<file path="src/rtl/la_iopoc_pkg.sv">
// Shared definitions for the IO-ring power-on-control sequencer:
// FSM state encoding and the fault-segment index width helper.
package la_iopoc_pkg;

    typedef enum logic [2:0] {
        ST_IDLE      = 3'd0,
        ST_UP_SETTLE = 3'd1,
        ST_UP_CHK    = 3'd2,
        ST_RELEASE   = 3'd3,
        ST_ON        = 3'd4,
        ST_DOWN      = 3'd5,
        ST_FAULT     = 3'd6
    } state_t;

    // Width of a segment index; never below one bit so N=1 still has a port.
    function automatic int fseg_width(input int n);
        if (n <= 1) begin
            return 1;
        end else begin
            return $clog2(n);
        end
    endfunction

endpackage

</file>
<file path="src/rtl/la_iopoc_timer.sv">
// Loadable CW-bit down-counter with a zero flag; used for settle, timeout
// and power-down spacing in the sequencer.
module la_iopoc_timer #(
    parameter int CW = 8
) (
    input  logic          clk,
    input  logic          reset,
    input  logic          load,
    input  logic          dec,
    input  logic [CW-1:0] din,
    output logic          zero
);

    logic [CW-1:0] cnt_r;

    // Counter register: load wins over decrement, and it saturates at zero.
    always_ff @(posedge clk) begin
        if (reset) begin
            cnt_r <= {CW{1'b0}};
        end else if (load) begin
            cnt_r <= din;
        end else if (dec && (cnt_r != {CW{1'b0}})) begin
            cnt_r <= cnt_r - CW'(1);
        end else begin
            cnt_r <= cnt_r;
        end
    end

    assign zero = (cnt_r == {CW{1'b0}});

endmodule

</file>
<file path="src/rtl/la_iopocseq.sv">
// IO-ring power sequencer: enables N power segments in order with settle and
// power-good checks, releases IO hold when fully on, and powers down in reverse.
module la_iopocseq
    import la_iopoc_pkg::*;
#(
    parameter string TYPE = "DEFAULT",
    parameter int    N    = 4,
    parameter int    CW   = 8
) (
    input  logic                      clk,
    input  logic                      reset,
    input  logic                      start,
    input  logic                      stop,
    input  logic [CW-1:0]             dly,
    input  logic [CW-1:0]             tmo,
    input  logic [N-1:0]              pgood,
    output logic [N-1:0]              seg_en,
    output logic                      hold,
    output logic                      ready,
    output logic                      busy,
    output logic                      fault,
    output logic [fseg_width(N)-1:0]  fault_seg
);

    localparam int            IW   = fseg_width(N);
    localparam logic [IW-1:0] LAST = IW'(N - 1);

    state_t        state_r, nxt_state_s;
    logic [IW-1:0] idx_r, nxt_idx_s;
    logic [N-1:0]  seg_en_r, nxt_seg_en_s;
    logic          fault_r, nxt_fault_s;
    logic [IW-1:0] fault_seg_r, nxt_fault_seg_s;
    logic          hold_r, ready_r, busy_r, nxt_busy_s;
    logic          ld_s, dec_s, zero_s;
    logic [CW-1:0] ld_val_s;
    logic [N-1:0]  bad_s;

    // Lowest index with a set bit; caller guarantees at least one is set.
    function automatic logic [IW-1:0] low_idx(input logic [N-1:0] v);
        logic [IW-1:0] r;
        r = {IW{1'b0}};
        for (int i = N - 1; i >= 0; i--) begin
            if (v[i]) begin
                r = IW'(i);
            end
        end
        return r;
    endfunction

    la_iopoc_timer #(.CW(CW)) u_timer (
        .clk   (clk),
        .reset (reset),
        .load  (ld_s),
        .dec   (dec_s),
        .din   (ld_val_s),
        .zero  (zero_s)
    );

    // Next-state logic; stop aborts sequencing, brownout in ON outranks stop.
    always_comb begin
        nxt_state_s     = state_r;
        nxt_idx_s       = idx_r;
        nxt_seg_en_s    = seg_en_r;
        nxt_fault_s     = fault_r;
        nxt_fault_seg_s = fault_seg_r;
        ld_s            = 1'b0;
        dec_s           = 1'b0;
        ld_val_s        = dly;
        bad_s           = seg_en_r & ~pgood;
        case (state_r)
            ST_IDLE: begin
                if (stop) begin
                    nxt_state_s = ST_IDLE;
                end else if (start) begin
                    nxt_idx_s    = {IW{1'b0}};
                    nxt_seg_en_s = N'(1);
                    ld_s         = 1'b1;
                    nxt_state_s  = ST_UP_SETTLE;
                end else begin
                    nxt_state_s = ST_IDLE;
                end
            end
            ST_UP_SETTLE: begin
                if (stop) begin
                    ld_s        = 1'b1;
                    nxt_state_s = ST_DOWN;
                end else if (zero_s) begin
                    ld_s        = 1'b1;
                    ld_val_s    = tmo;
                    nxt_state_s = ST_UP_CHK;
                end else begin
                    dec_s = 1'b1;
                end
            end
            ST_UP_CHK: begin
                if (stop) begin
                    ld_s        = 1'b1;
                    nxt_state_s = ST_DOWN;
                end else if (pgood[idx_r]) begin
                    ld_s = 1'b1;
                    if (idx_r == LAST) begin
                        nxt_state_s = ST_RELEASE;
                    end else begin
                        nxt_idx_s    = idx_r + IW'(1);
                        nxt_seg_en_s = seg_en_r | (N'(1) << nxt_idx_s);
                        nxt_state_s  = ST_UP_SETTLE;
                    end
                end else if (zero_s) begin
                    nxt_seg_en_s    = {N{1'b0}};
                    nxt_fault_s     = 1'b1;
                    nxt_fault_seg_s = idx_r;
                    nxt_state_s     = ST_FAULT;
                end else begin
                    dec_s = 1'b1;
                end
            end
            ST_RELEASE: begin
                if (stop) begin
                    ld_s        = 1'b1;
                    nxt_state_s = ST_DOWN;
                end else if (zero_s) begin
                    nxt_state_s = ST_ON;
                end else begin
                    dec_s = 1'b1;
                end
            end
            ST_ON: begin
                if (bad_s != {N{1'b0}}) begin
                    nxt_seg_en_s    = {N{1'b0}};
                    nxt_fault_s     = 1'b1;
                    nxt_fault_seg_s = low_idx(bad_s);
                    nxt_state_s     = ST_FAULT;
                end else if (stop) begin
                    nxt_idx_s   = LAST;
                    ld_s        = 1'b1;
                    nxt_state_s = ST_DOWN;
                end else begin
                    nxt_state_s = ST_ON;
                end
            end
            ST_DOWN: begin
                if (zero_s) begin
                    nxt_seg_en_s[idx_r] = 1'b0;
                    if (idx_r == {IW{1'b0}}) begin
                        nxt_state_s = ST_IDLE;
                    end else begin
                        nxt_idx_s = idx_r - IW'(1);
                        ld_s      = 1'b1;
                    end
                end else begin
                    dec_s = 1'b1;
                end
            end
            ST_FAULT: begin
                if (stop) begin
                    nxt_fault_s     = 1'b0;
                    nxt_fault_seg_s = {IW{1'b0}};
                    nxt_idx_s       = {IW{1'b0}};
                    nxt_state_s     = ST_IDLE;
                end else begin
                    nxt_state_s = ST_FAULT;
                end
            end
            default: begin
                nxt_seg_en_s    = {N{1'b0}};
                nxt_fault_s     = 1'b0;
                nxt_fault_seg_s = {IW{1'b0}};
                nxt_idx_s       = {IW{1'b0}};
                nxt_state_s     = ST_IDLE;
            end
        endcase
        nxt_busy_s = (nxt_state_s == ST_UP_SETTLE) || (nxt_state_s == ST_UP_CHK) ||
                     (nxt_state_s == ST_RELEASE)   || (nxt_state_s == ST_DOWN);
    end

    // State and registered outputs; hold/ready/busy are decoded from next state.
    always_ff @(posedge clk) begin
        if (reset) begin
            state_r     <= ST_IDLE;
            idx_r       <= {IW{1'b0}};
            seg_en_r    <= {N{1'b0}};
            fault_r     <= 1'b0;
            fault_seg_r <= {IW{1'b0}};
            hold_r      <= 1'b1;
            ready_r     <= 1'b0;
            busy_r      <= 1'b0;
        end else begin
            state_r     <= nxt_state_s;
            idx_r       <= nxt_idx_s;
            seg_en_r    <= nxt_seg_en_s;
            fault_r     <= nxt_fault_s;
            fault_seg_r <= nxt_fault_seg_s;
            hold_r      <= (nxt_state_s != ST_ON);
            ready_r     <= (nxt_state_s == ST_ON);
            busy_r      <= nxt_busy_s;
        end
    end

    assign seg_en    = seg_en_r;
    assign hold      = hold_r;
    assign ready     = ready_r;
    assign busy      = busy_r;
    assign fault     = fault_r;
    assign fault_seg = fault_seg_r;

endmodule

</file>
<file path="config.mk">
export PLATFORM = asap7
export DESIGN_NAME = la_iopocseq
export DESIGN_NICKNAME = d
export VERILOG_FILES = /design/src/rtl/la_iopoc_pkg.sv /design/src/rtl/la_iopoc_timer.sv /design/src/rtl/la_iopocseq.sv
export SDC_FILE = /design/constraint.sdc
export NUM_CORES = 1
export LEC_CHECK = 0
export BUFFER_PORTS_ARGS = -buffer_cell BUFx2_ASAP7_75t_R
export CAP_MARGIN = 20
export CORE_MARGIN = 2
export CORE_UTILIZATION = 50
export CORNER = TC
export CTS_BUF_LIST = BUFx8_ASAP7_75t_R
export CTS_CLUSTER_SIZE = 40
export DETAILED_ROUTE_END_ITERATION = 7
export HOLD_SLACK_MARGIN = 12.0
export PLACE_DENSITY_LB_ADDON = 0.2
export SLEW_MARGIN = 20
export SYNTH_ARGS = -nofsm -noshare
export SYNTH_HDL_FRONTEND = slang
export SYNTH_SLANG_ARGS = --single-unit
</file>
<file path="constraint.sdc">
# times in ps, capacitances in fF
create_clock -name clk -period 800 [get_ports clk]
set_input_delay 80 -clock clk [delete_from_list [all_inputs] [get_ports clk]]
set_output_delay 80 -clock clk [all_outputs]
set_load 10 [all_outputs]
</file>
== Word-level counts from Yosys, hierarchy flattened ==
Index checks and enable logic that the tools add are counted.

* Bits in registers: 23
* Output and inout port bits: 10

* $lt $le $gt $ge: 2
* Multiplexer cells: 76
* Reductions and logical operators: 17
* $add $sub $neg: 3
* Bitwise operators: 8
* Shift-type cells: 1
* Eq/ne operators: 28

{| class="wikitable"
|+ Operator list
! kind !! count
|-
| 2-to-1 mux 2 bit || 20
|-
| 2-to-1 mux 8 bit || 5
|-
| 2-to-1 mux 4 bit || 8
|-
| 2-to-1 mux 3 bit || 10
|-
| 2-to-1 mux 1 bit || 24
|-
| != test 2 bit, second input constant || 11
|-
| one-hot mux 3 bit (7 select lines) || 1
|-
| one-hot mux 4 bit (5 select lines) || 1
|-
| == test 3 bit, second input constant || 5
|-
| == test 3 x 2 -> 1 bit, second input constant || 4
|-
| one-hot mux 2 bit (6 select lines) || 1
|-
| AND reduction 11 bit || 1
|-
| AND 4 bit || 2
|-
| logical NOT 8 bit || 1
|-
| inverter 4 bit || 2
|-
| one-hot mux 2 bit (4 select lines) || 1
|-
| AND reduction 8 bit || 1
|-
| nonzero test 8 bit || 1
|-
| subtractor 8 x 1 -> 8 bit, second input constant || 1
|-
| == test 3 x 1 -> 1 bit, second input constant || 2
|-
| != test 3 bit, second input constant || 2
|-
| one-hot mux 1 bit (6 select lines) || 1
|-
| AND reduction 6 bit || 1
|-
| != test 2 x 1 -> 1 bit, second input constant || 2
|-
| other kinds (22) || 27
|}

== Logic depth before layout (Yosys ltp) ==
Gate-level depths: netlist of the first run.

* Depth in word-level cells: 9
* Depth in mapped cells: 10
* Mapped depth without buffers: 7

== Hierarchy ==
A second synthesis of the first run with hierarchy kept.

* Cells, all modules: 239
* Area total of the unflattened synthesis: 27.994 sq um

{| class="wikitable"
|+ By module, submodules not included
! module !! cells each !! seq. area each (sq um) !! instances !! area each (sq um)
|-
| la_iopocseq || 175 || 4.374 || 1 || 19.829
|-
| la_iopoc_timer || 64 || 2.333 || 1 || 8.165
|}

== Least setup slack after synthesis of the first run ==
Ideal clock, no wire load.

* Kind: input to register
* From: input stop
* To: register u_timer.cnt_r[5]
* Library setup time: 19.1 ps
* Data arrival time: 325.4 ps
* Path slack: 455.4 ps
* Required time: 780.9 ps
* Stages: 9
* Buffers on the path: 2
* Cell sequence: BUFx2 > INVx2 > NAND2x1 > OR3x1 > OA211x2 > BUFx3 > NAND2x2 > OA211x2 > AO21x2

* Word-level cells in the longest chain between the ends: 4

{| class="wikitable"
|+ Ends and longest elaborated chain
! element !! RTL line !! text
|-
| from (decl) || la_iopocseq.sv:13 || <nowiki>input logic stop,</nowiki>
|-
| 2-to-1 mux 1 bit (on tied branches) || -- ||
|-
| 2-to-1 mux 1 bit or one-hot mux 1 bit (3 select lines) (tied branches) || la_iopocseq.sv:128, la_iopocseq.sv:70 ||
|-
| one-hot mux 1 bit (6 select lines) or logical AND 1 bit (tied branches) || la_iopocseq.sv:70, la_iopoc_timer.sv:22 ||
|-
| 2-to-1 mux 8 bit or nonzero test 2 bit (tied branches) || -- ||
|-
| to (signal assigned) || la_iopoc_timer.sv:19 || <nowiki>cnt_r <= {CW{1'b0}};</nowiki>
|-
| to (signal assigned) || la_iopoc_timer.sv:21 || <nowiki>cnt_r <= din;</nowiki>
|-
| to (signal assigned) || la_iopoc_timer.sv:23 || <nowiki>cnt_r <= cnt_r - CW'(1);</nowiki>
|-
| to (decl) || la_iopoc_timer.sv:14 || <nowiki>logic [CW-1:0] cnt_r;</nowiki>
|}

Several ways; a longest one is shown, not always the timed one.
A chain may end at the register's enable or synchronous reset.

== Final worst setup path of the first run ==
* From: register state_r[1]
* To: register busy_r, in the netlist busy

* Word-level cells in the longest chain between the ends: 8

{| class="wikitable"
|+ Ends and longest elaborated chain
! element !! RTL line !! text
|-
| from (decl) || la_iopocseq.sv:28 || <nowiki>state_t state_r, nxt_state_s;</nowiki>
|-
| from (signal assigned) || la_iopocseq.sv:188 || <nowiki>state_r <= nxt_state_s;</nowiki>
|-
| 2-to-1 mux 3 bit || la_iopocseq.sv:108 || <nowiki>end else if (zero_s) begin</nowiki>
|-
| 2-to-1 mux 3 bit || la_iopocseq.sv:99 || <nowiki>end else if (pgood[idx_r]) begin</nowiki>
|-
| 2-to-1 mux 3 bit || la_iopocseq.sv:96 || <nowiki>if (stop) begin</nowiki>
|-
| one-hot mux 3 bit (7 select lines) * || la_iopocseq.sv:70 || <nowiki>case (state_r)</nowiki>
|-
| == test 3 x 1 -> 1 bit or == test 3 x 2 -> 1 bit (tied branches) || la_iopocseq.sv:172 || <nowiki>nxt_busy_s = (nxt_state_s == ST_UP_SETTLE) || (nxt_state_s == ST_UP_CHK) ||</nowiki>
|-
| logical OR 1 bit (2 in series) || la_iopocseq.sv:172 ||
|-
| logical OR 1 bit * || la_iopocseq.sv:173 || <nowiki>(nxt_state_s == ST_RELEASE) || (nxt_state_s == ST_DOWN);</nowiki>
|-
| to (signal assigned) || la_iopocseq.sv:195 || <nowiki>busy_r <= nxt_busy_s;</nowiki>
|-
| to (decl) || la_iopocseq.sv:33 || <nowiki>logic hold_r, ready_r, busy_r, nxt_busy_s;</nowiki>
|}

Every way passes the cells marked *; elsewhere a longest branch is shown, timed or not.

==> results.toml, run 1 <==
[power]
ir_worst_vdd_uv = 2100
p_sw_share_pct = 46.5
comb_power_share_pct = 66.4
p_seq_share_pct = 24.9
p_leak_nw = 26.8
p_sw_w = 0.000137
p_int_w = 0.000157
p_per_area_mw_per_mm2 = 9190
clock_power_share_pct = 8.7

[global_route]
grt_pass1_wl_um = 991
track_usage_pct = 5.38
grt_pass1_vias = 2073
grt_max_degree = 16
grt_overflow_total = 0

[cells_and_area]
syn2layout_area_growth_pct = 11.3
drive_gt1_share_pct = 37.5
antennaDiodeCount = 0
finalNetCount = 289
final_util_pct = 58.4

[sta]
fmax_mhz = 2440
finalMaxSlewViolations = 0
min_period_over_period_pct = 51.1
min_period_ps = 409
slew_headroom_pct = 64.9
skew_ps = 2.11
tns_ps = 0
tightest_slew_ps = 112
rsz0062_at_grt = "false"
worst_slack_ps = 391
setup_viol = 0
hold_viol_final = 0

[synthesis]
async_reset_ff_share_pct = 0
synth_nets = 266
yosys_register_bits = 23
syn-cell-area_um2 = 28.7
synthCells = 242
avgSynthCellArea_um2 = 0.119
ys_seq_area_share_pct = 23.4
synthTopCellsByCount = "NAND2x1 (25), AND3x1 (23), DFFHQNx1 (23)"
synth_cell_type_count = 39
yosys_warnings = 1
synth_area_leader_cell = "DFFHQNx1"
synthTopCellsByArea = "DFFHQNx1 (23%), OA211x2 (7.7%), NAND2x1 (7.6%)"
synth.most_common_cell = "NAND2x1"
synth_ff_type = "DFFHQNx1"
synth_top_area_share_pct = 23.4

[placed_design]
hpwl_um = 473
gp_congestion = 0.564
port_buffers = 33
pre_cts_slack_ps = 399

[clock_tree]
cts.hold.buffers_added = 0
cts_resized = 0
root_buffer = "BUFx8"
clkTransAtPathRegs_ps = 18
post-cts-setup-buffer-count = 0
cts_tree = "built"
clk_path_buf_depth = 2
cts_max_level = 1
clk_latency_ps = 46
cts_buffers = 3
numClockSinks = 23

[route]
first_iter_violations = 82
drc = 0
dr.pass1.iters = 4
viasPerCell = 7.12
wl_per_cell_um = 1.92
postRouteAntennaNets = 0
vias = 2263
drt-total-wl_um = 610

[floorplan]
dieArea_um2 = 134
start_util_pct = 52.4
io_pins = 34
die_w_um = 11.6
core_area_um2 = 54.7
floorplan.rows = 27
die_h_um = 11.6

[min_path]
hold_path.class = "reg2reg"

[setup_path]
endpoint_kind = "flip-flop"
cp.arrival_ps = 445
crit_type = "reg2reg"
crit_fanout = 15
cp.required_ps = 835
cp-start-kind = "flip-flop"

[outcome]
status = "finished clean"

[job]
maxCapViolations = 0
final cells by class:
type	instances	area (um2)
timing repair buffer	33	2.41
clock buffer	3	0.525
sequential	23	6.71
fill	297	22.8
tap	54	1.57
multi-input combinational	182	19.6
inverter	22	1.05
clock inverter	1	0.0875
power by group through the flow:
stage                clock, W  combinational, W  sequential (W)
CTS                 0.0000257          0.000194       0.0000726
global route        0.0000267          0.000203       0.0000738
finish              0.0000255          0.000195       0.0000730
floorplan                   0          0.000193       0.0000641
global placement            0          0.000193       0.0000740
detailed placement          0          0.000193       0.0000739
cells in the final DEF (no fill, tap or decap):
| master | synthesis | final |
|---|---|---|
| OR3x1 | 4 | 4 |
| DFFHQNx1 | 23 | 23 |
| OAI22x1 | 1 | 1 |
| OR4x1 | 1 | 1 |
| OA33x2 | 1 | 1 |
| OA22x2 | 2 | 2 |
| INVx4 | 1 | 2 |
| OR2x2 | 3 | 3 |
| OA21x2 | 10 | 10 |
| AO22x1 | 1 | 1 |
| XNOR2x2 | 4 | 4 |
| INVx2 | 1 | 1 |
| AO21x1 | 21 | 21 |
| NAND2x2 | 2 | 2 |
| INVx1 | 19 | 19 |
| OA211x2 | 19 | 19 |
| XOR2x2 | 1 | 1 |
| NAND3x1 | 1 | 1 |
| AND2x2 | 8 | 8 |
| BUFx8 | 0 | 3 |
| AO221x2 | 1 | 1 |
| INVx3 | 1 | 1 |
| AOI211x1 | 9 | 9 |
| OR3x2 | 2 | 2 |
| AND5x1 | 3 | 3 |
| NAND2x1 | 25 | 25 |
| AND5x2 | 1 | 1 |
| AO32x1 | 7 | 7 |
| AO221x1 | 1 | 1 |
| OA31x2 | 1 | 1 |
| AND4x1 | 5 | 5 |
| AO21x2 | 2 | 2 |
| AOI21x1 | 8 | 8 |
| BUFx2 | 9 | 33 |
| AND3x1 | 23 | 23 |
| NOR2x1 | 8 | 8 |
| OAI21x1 | 5 | 5 |
| OR2x4 | 2 | 2 |
metrics by stage:
| step | area, um2 | power (W) | cells | hold WS [ps] |
|---|---|---|---|---|
| 2_1_floorplan | 28.7 | 0.000257 | 242 | 56.8 |
| 3_3_place_gp | 31.3 | 0.000267 | 314 | 58.7 |
| 3_5_place_dp | 31.3 | 0.000267 | 314 | 59.0 |
| 4_1_cts | 31.9 | 0.000292 | 318 | 59.3 |
| 5_1_grt | 31.9 | 0.000303 | 318 | 63.3 |
| 6_report | 31.9 | 0.000293 | 318 | 58.8 |
worst max-delay path: stages (launching register included):
cell and delay (ps):
DFFHQNx1 94, INVx1 47, AND3x1 54, OA21x2 37, OA31x2 36, NOR2x1 36, OAI21x1 57, AND2x2 34
sequential cells by signal, indices dropped and copies added (netlist names):
signal and flops:
fault_seg 2, idx_r 2, state_r 3, fault 1, hold 1, ready 1, seg_en 4, busy 1
u_timer.cnt_r 8
worst paths after layout:
| kind | startpoint | end | slack (ps) | depth (start not counted) |
|---|---|---|---|---|
| worst min register to register | fault | fault | 59 | 1 |
| worst max register to register | state_r[1] | busy | 391 | 7 |
| worst max-delay path | state_r[1] | busy | 391 | 7 |
| worst min-delay path | fault | fault | 59 | 1 |
cell families after synthesis:
| group | Yosys count | synth area share (%) |
|---|---|---|
| buffers and inverters | 37 | 8.38 |
| flip-flops | 23 | 23.4 |
| XOR/XNOR | 5 | 2.79 |
| AND/OR/NAND/NOR | 88 | 29.1 |
| AO/OA/AOI/OAI | 89 | 36.3 |
metal layers:
layer  GRT usage, %  vias up  wire length [um]
M1                -      929                 -
M7                0        -                 0
M4             2.51       16                90
M2             13.5     1155               247
M5             1.21        0                18
M3             9.06      163               255
M6                0        0                 0
Note: power is estimated with default switching activity, not from simulation.
==> run 2, diff against run 1 <==
clock period = 360 ps   (was 800 ps; I/O delays follow)
==> results.toml, run 2 (synthesis gave the netlist of run 1 again) <==
[outcome]
status = "finished clean"

[clock_tree]
clkTransAtPathRegs_ps = 18
clk_latency_ps = 46
clk_path_buf_depth = 2
cts_buffers = 3
numClockSinks = 23
post-cts-setup-buffer-count = 0
cts.hold.buffers_added = 0
cts_max_level = 1
cts_tree = "built"
cts_resized = 0
root_buffer = "BUFx8"

[route]
drt-m2-wl_um = 265
dr_wl_m3_um = 261
postRouteAntennaNets = 0
drt-total-wl_um = 626
vias = 2372
first_iter_violations = 83
dr.pass1.iters = 3
drc = 0
viasPerCell = 7.06
wl_per_cell_um = 1.86
wl_m4_um = 79

[global_route]
grt_pass1_vias = 2120
track_usage_pct = 5.56
grt_pass1_wl_mm = 1.02
grt_max_degree = 16
grt_overflow_total = 0

[placed_design]
dpl-instance-area_um2 = 32.9
hpwl_um = 502
gp_congestion = 0.549
port_buffers = 33

[sta]
tightest_slew_ps = 83.8
setup_viol = 0
slew_headroom_pct = 73.8
min_period_over_period_pct = 95.0
rsz0062_at_grt = "false"
skew_ps = 2.48
hold_viol_final = 0
tns_ps = 0
fmax_mhz = 2920
min_period_ps = 342
finalMaxSlewViolations = 0

[cells_and_area]
multiInputGateArea_um2 = 19.6
largest_reg_flops = 8
final_util_pct = 61.2
final_common_cell = "BUFx2"
final_cell_mix = "BUFx2 (33), NAND2x1 (25), AND3x1 (23), DFFHQNx1 (23), AO21x1 (21)"
antennaDiodeCount = 0
drive_gt1_share_pct = 41.5
finalNetCount = 307
regArea_um2 = 6.71
design_area_um2 = 33.5
fillers = 323
syn2layout_area_growth_pct = 16.7
top_register = "u_timer.cnt_r"

[setup_path]
cp.arrival_ps = 377
endpoint_kind = "flip-flop"
crit_fanout = 9
cp.required_ps = 395
crit_type = "reg2reg"
cp-start-kind = "flip-flop"

[floorplan]
io_pins = 34
floorplan.rows = 27
die_h_um = 11.6
core_area_um2 = 54.7
die_w_um = 11.6
dieArea_um2 = 134
start_util_pct = 52.4

[power]
p_leak_nw = 29.6
total_power_w = 0.000682
p_per_area_mw_per_mm2 = 20400
ir_worst_vdd_uv = 4470

[min_path]
hold_path.class = "in2reg"

[job]
maxCapViolations = 0
## run 2: worst paths after layout
check / start / end / slack [ps] / cells past startpoint
setup / recovery: idx_r[0] / u_timer.cnt_r[5] / 18 / 7
hold / removal: reset / seg_en[0] / 26 / 2
setup reg to reg: idx_r[0] / u_timer.cnt_r[5] / 18 / 7
hold reg to reg: fault / fault / 59 / 1
## run 2: cell type report
cell class	count	share of cell area, %
timing repair buffer	51	11.9
sequential	23	20.0
clock inverter	1	0.174
clock buffer	3	1.57
inverter	22	3.14
multi-input combinational	182	58.5
tap	54	4.70
## run 2: critical path, cell delays in order, from the launching register on
cell and delay [ps]:
DFFHQNx1 86, INVx4 16, OA211x2 43, OA21x2 32, AO221x1 56, NAND2x2 39, OA211x2 36, AO21x2 20
## run 2: layer usage
layer | GRT usage [%] | vias to the layer above | share of wire, %
M3 | 9.71 | 155 | 42
M1 | - | 965 | -
M2 | 14.1 | 1234 | 42
M4 | 2.01 | 18 | 13
M6 | 0 | 0 | 0
M5 | 1.27 | 0 | 3.0
M7 | 0 | - | 0
## run 2: per-stage QoR
| stage | std cells | worst slack (ps) | hold slack (ps) |
|---|---|---|---|
| finish | 336 | 18.0 | 26.1 |
| global route | 336 | 8.33 | 30.3 |
| CTS | 336 | 19.0 | 27.9 |
| detailed placement | 332 | 15.4 | 59.7 |
| global placement | 332 | 20.1 | 58.7 |
| floorplan | 242 | 31.7 | 56.8 |
## run 2: power by group
group | switching [W] | internal, W
Clock | 0.0000255 | 0.0000292
Combinational | 0.000257 | 0.000225
Sequential | 0.0000247 | 0.000120
==> run 3, diff against run 2 <==
CTS_BUF_LIST = unset   (was BUFx8_ASAP7_75t_R)
==> results.toml, run 3 (synthesis gave the netlist of run 1 again) <==
[outcome]
status = "finished clean"

[route]
vias = 2397
drt-m2-wl_um = 264
viasPerCell = 7.13
wl_per_cell_um = 1.86
dr.pass1.iters = 4
drc = 0
first_iter_violations = 86
highest_layer = "M5"
postRouteAntennaNets = 0
dr_wl_m3_um = 261
drt-total-wl_um = 626
wl_m4_um = 82

[setup_path]
worst_path_largest_cell_delay_ps = 89
slowest_stage = "DFFHQNx1"
r2r_setup_slack_ps = 11
endpoint_kind = "flip-flop"
r2r_start = "idx_r[0]"
rr_endpoint = "u_timer.cnt_r[5]"
crit_top_cell = "OA211x2"
crit_type = "reg2reg"
cp.arrival_ps = 388
crit_fanout = 9
cp.required_ps = 399
worstPathCellList = "OA211x2 > OA21x2 > AO221x1 > NAND2x2 > OA211x2 > AO21x2"
rr_worst_depth = 6
cp-start-kind = "flip-flop"

[global_route]
grt_pass1_wl_mm = 1.02
grt_max_degree = 16
grt_pass1_vias = 2124
grt_overflow_total = 0
track_usage_pct = 5.56

[clock_tree]
cts_tree = "built"
cts_resized = 0
root_buffer = "BUFx2"
post-cts-setup-buffer-count = 0
cts.hold.buffers_added = 0
cts_max_level = 1
numClockSinks = 23
clkTransAtPathRegs_ps = 43
clk_path_buf_depth = 2
cts_buffers = 3
clk_latency_ps = 51

[floorplan]
floorplan.rows = 27
die_w_um = 11.6
start_util_pct = 52.4
core_area_um2 = 54.7
dieArea_um2 = 134
die_h_um = 11.6
io_pins = 34

[sta]
skew_ps = 5.66
worst_slack_ps = 10.9
tns_ps = 0
min_period_over_period_pct = 97.0
min_period_ps = 349
hold_viol_final = 0
rsz0062_at_grt = "false"
slew_headroom_pct = 73.8
fmax_mhz = 2860
setup_viol = 0
finalMaxSlewViolations = 0
tightest_slew_ps = 83.7

[cells_and_area]
finalNetCount = 307
syn2layout_area_growth_pct = 16.1
largest_reg_flops = 8
final_common_cell = "BUFx2"
stdcell_count = 336
top_register = "u_timer.cnt_r"
final_cell_mix = "BUFx2 (36), NAND2x1 (25), AND3x1 (23), DFFHQNx1 (23), AO21x1 (21)"
drive_gt1_share_pct = 41.5
antennaDiodeCount = 0

[power]
ir_worst_vdd_uv = 3880
p_per_area_mw_per_mm2 = 20100
p_leak_nw = 29.4

[placed_design]
port_buffers = 33
placedCellCount = 332
gp_congestion = 0.549
hpwl_um = 502
pre_cts_slack_ps = 15.4

[min_path]
min_to = "seg_en[0]"
holdPathStages = 2
hp-start = "reset"
hold_path.class = "in2reg"

[job]
maxCapViolations = 0
[run 3: worst max-delay path, delay by kind of cell (launching register included)]
family          cells  cell delay [ps]
flops               1               89
simple gates        1               40
compound gates      5              206
[run 3: layer usage]
metal / GRT usage, % / vias to the layer above
M4: 2.01 / 17
M6: 0 / 0
M2: 14.2 / 1239
M5: 1.09 / 0
M3: 9.71 / 176
M7: 0 / -
M1: - / 965
[run 3: power by group]
part           internal, W  leakage (nW)  switching [W]
Combinational     0.000225          23.7       0.000257
Sequential        0.000119          5.13      0.0000244
Clock            0.0000203         0.512      0.0000243
Total             0.000365          29.4       0.000306
[run 3: how the worst max path moves through the flow]
stage | cells past startpoint | start | slack [ps] | end
CTS | 6 | idx_r[0] | 12 | u_timer.cnt_r[5]
global placement | 6 | idx_r[0] | 20 | u_timer.cnt_r[5]
global route | 7 | idx_r[0] | 0.8 | u_timer.cnt_r[5]
finish | 6 | idx_r[0] | 11 | u_timer.cnt_r[5]
detailed placement | 7 | idx_r[0] | 15 | u_timer.cnt_r[5]
floorplan | 8 | u_timer.cnt_r[3] | 32 | busy
[run 3: area by class of cell]
cell class	count	area, um2
clock buffers	4	0.423
fillers	323	21.4
inverters	22	1.05
multi-input cells	182	19.6
flip-flops and latches	23	6.71
well taps	54	1.57
repair buffers	51	3.98
[run 3: metrics by stage]
step / instance area, um2 / hold slack, ps / total power [W] / util [%]
4_1_cts: 33.3 / 16.6 / 0.000670 / 60.9
3_3_place_gp: 32.9 / 58.7 / 0.000626 / 60.1
2_1_floorplan: 28.7 / 56.8 / 0.000572 / -
5_1_grt: 33.3 / 17.8 / 0.000696 / 60.9
3_5_place_dp: 32.9 / 59.7 / 0.000627 / 60.1
6_report: 33.3 / 14.9 / 0.000671 / 60.9
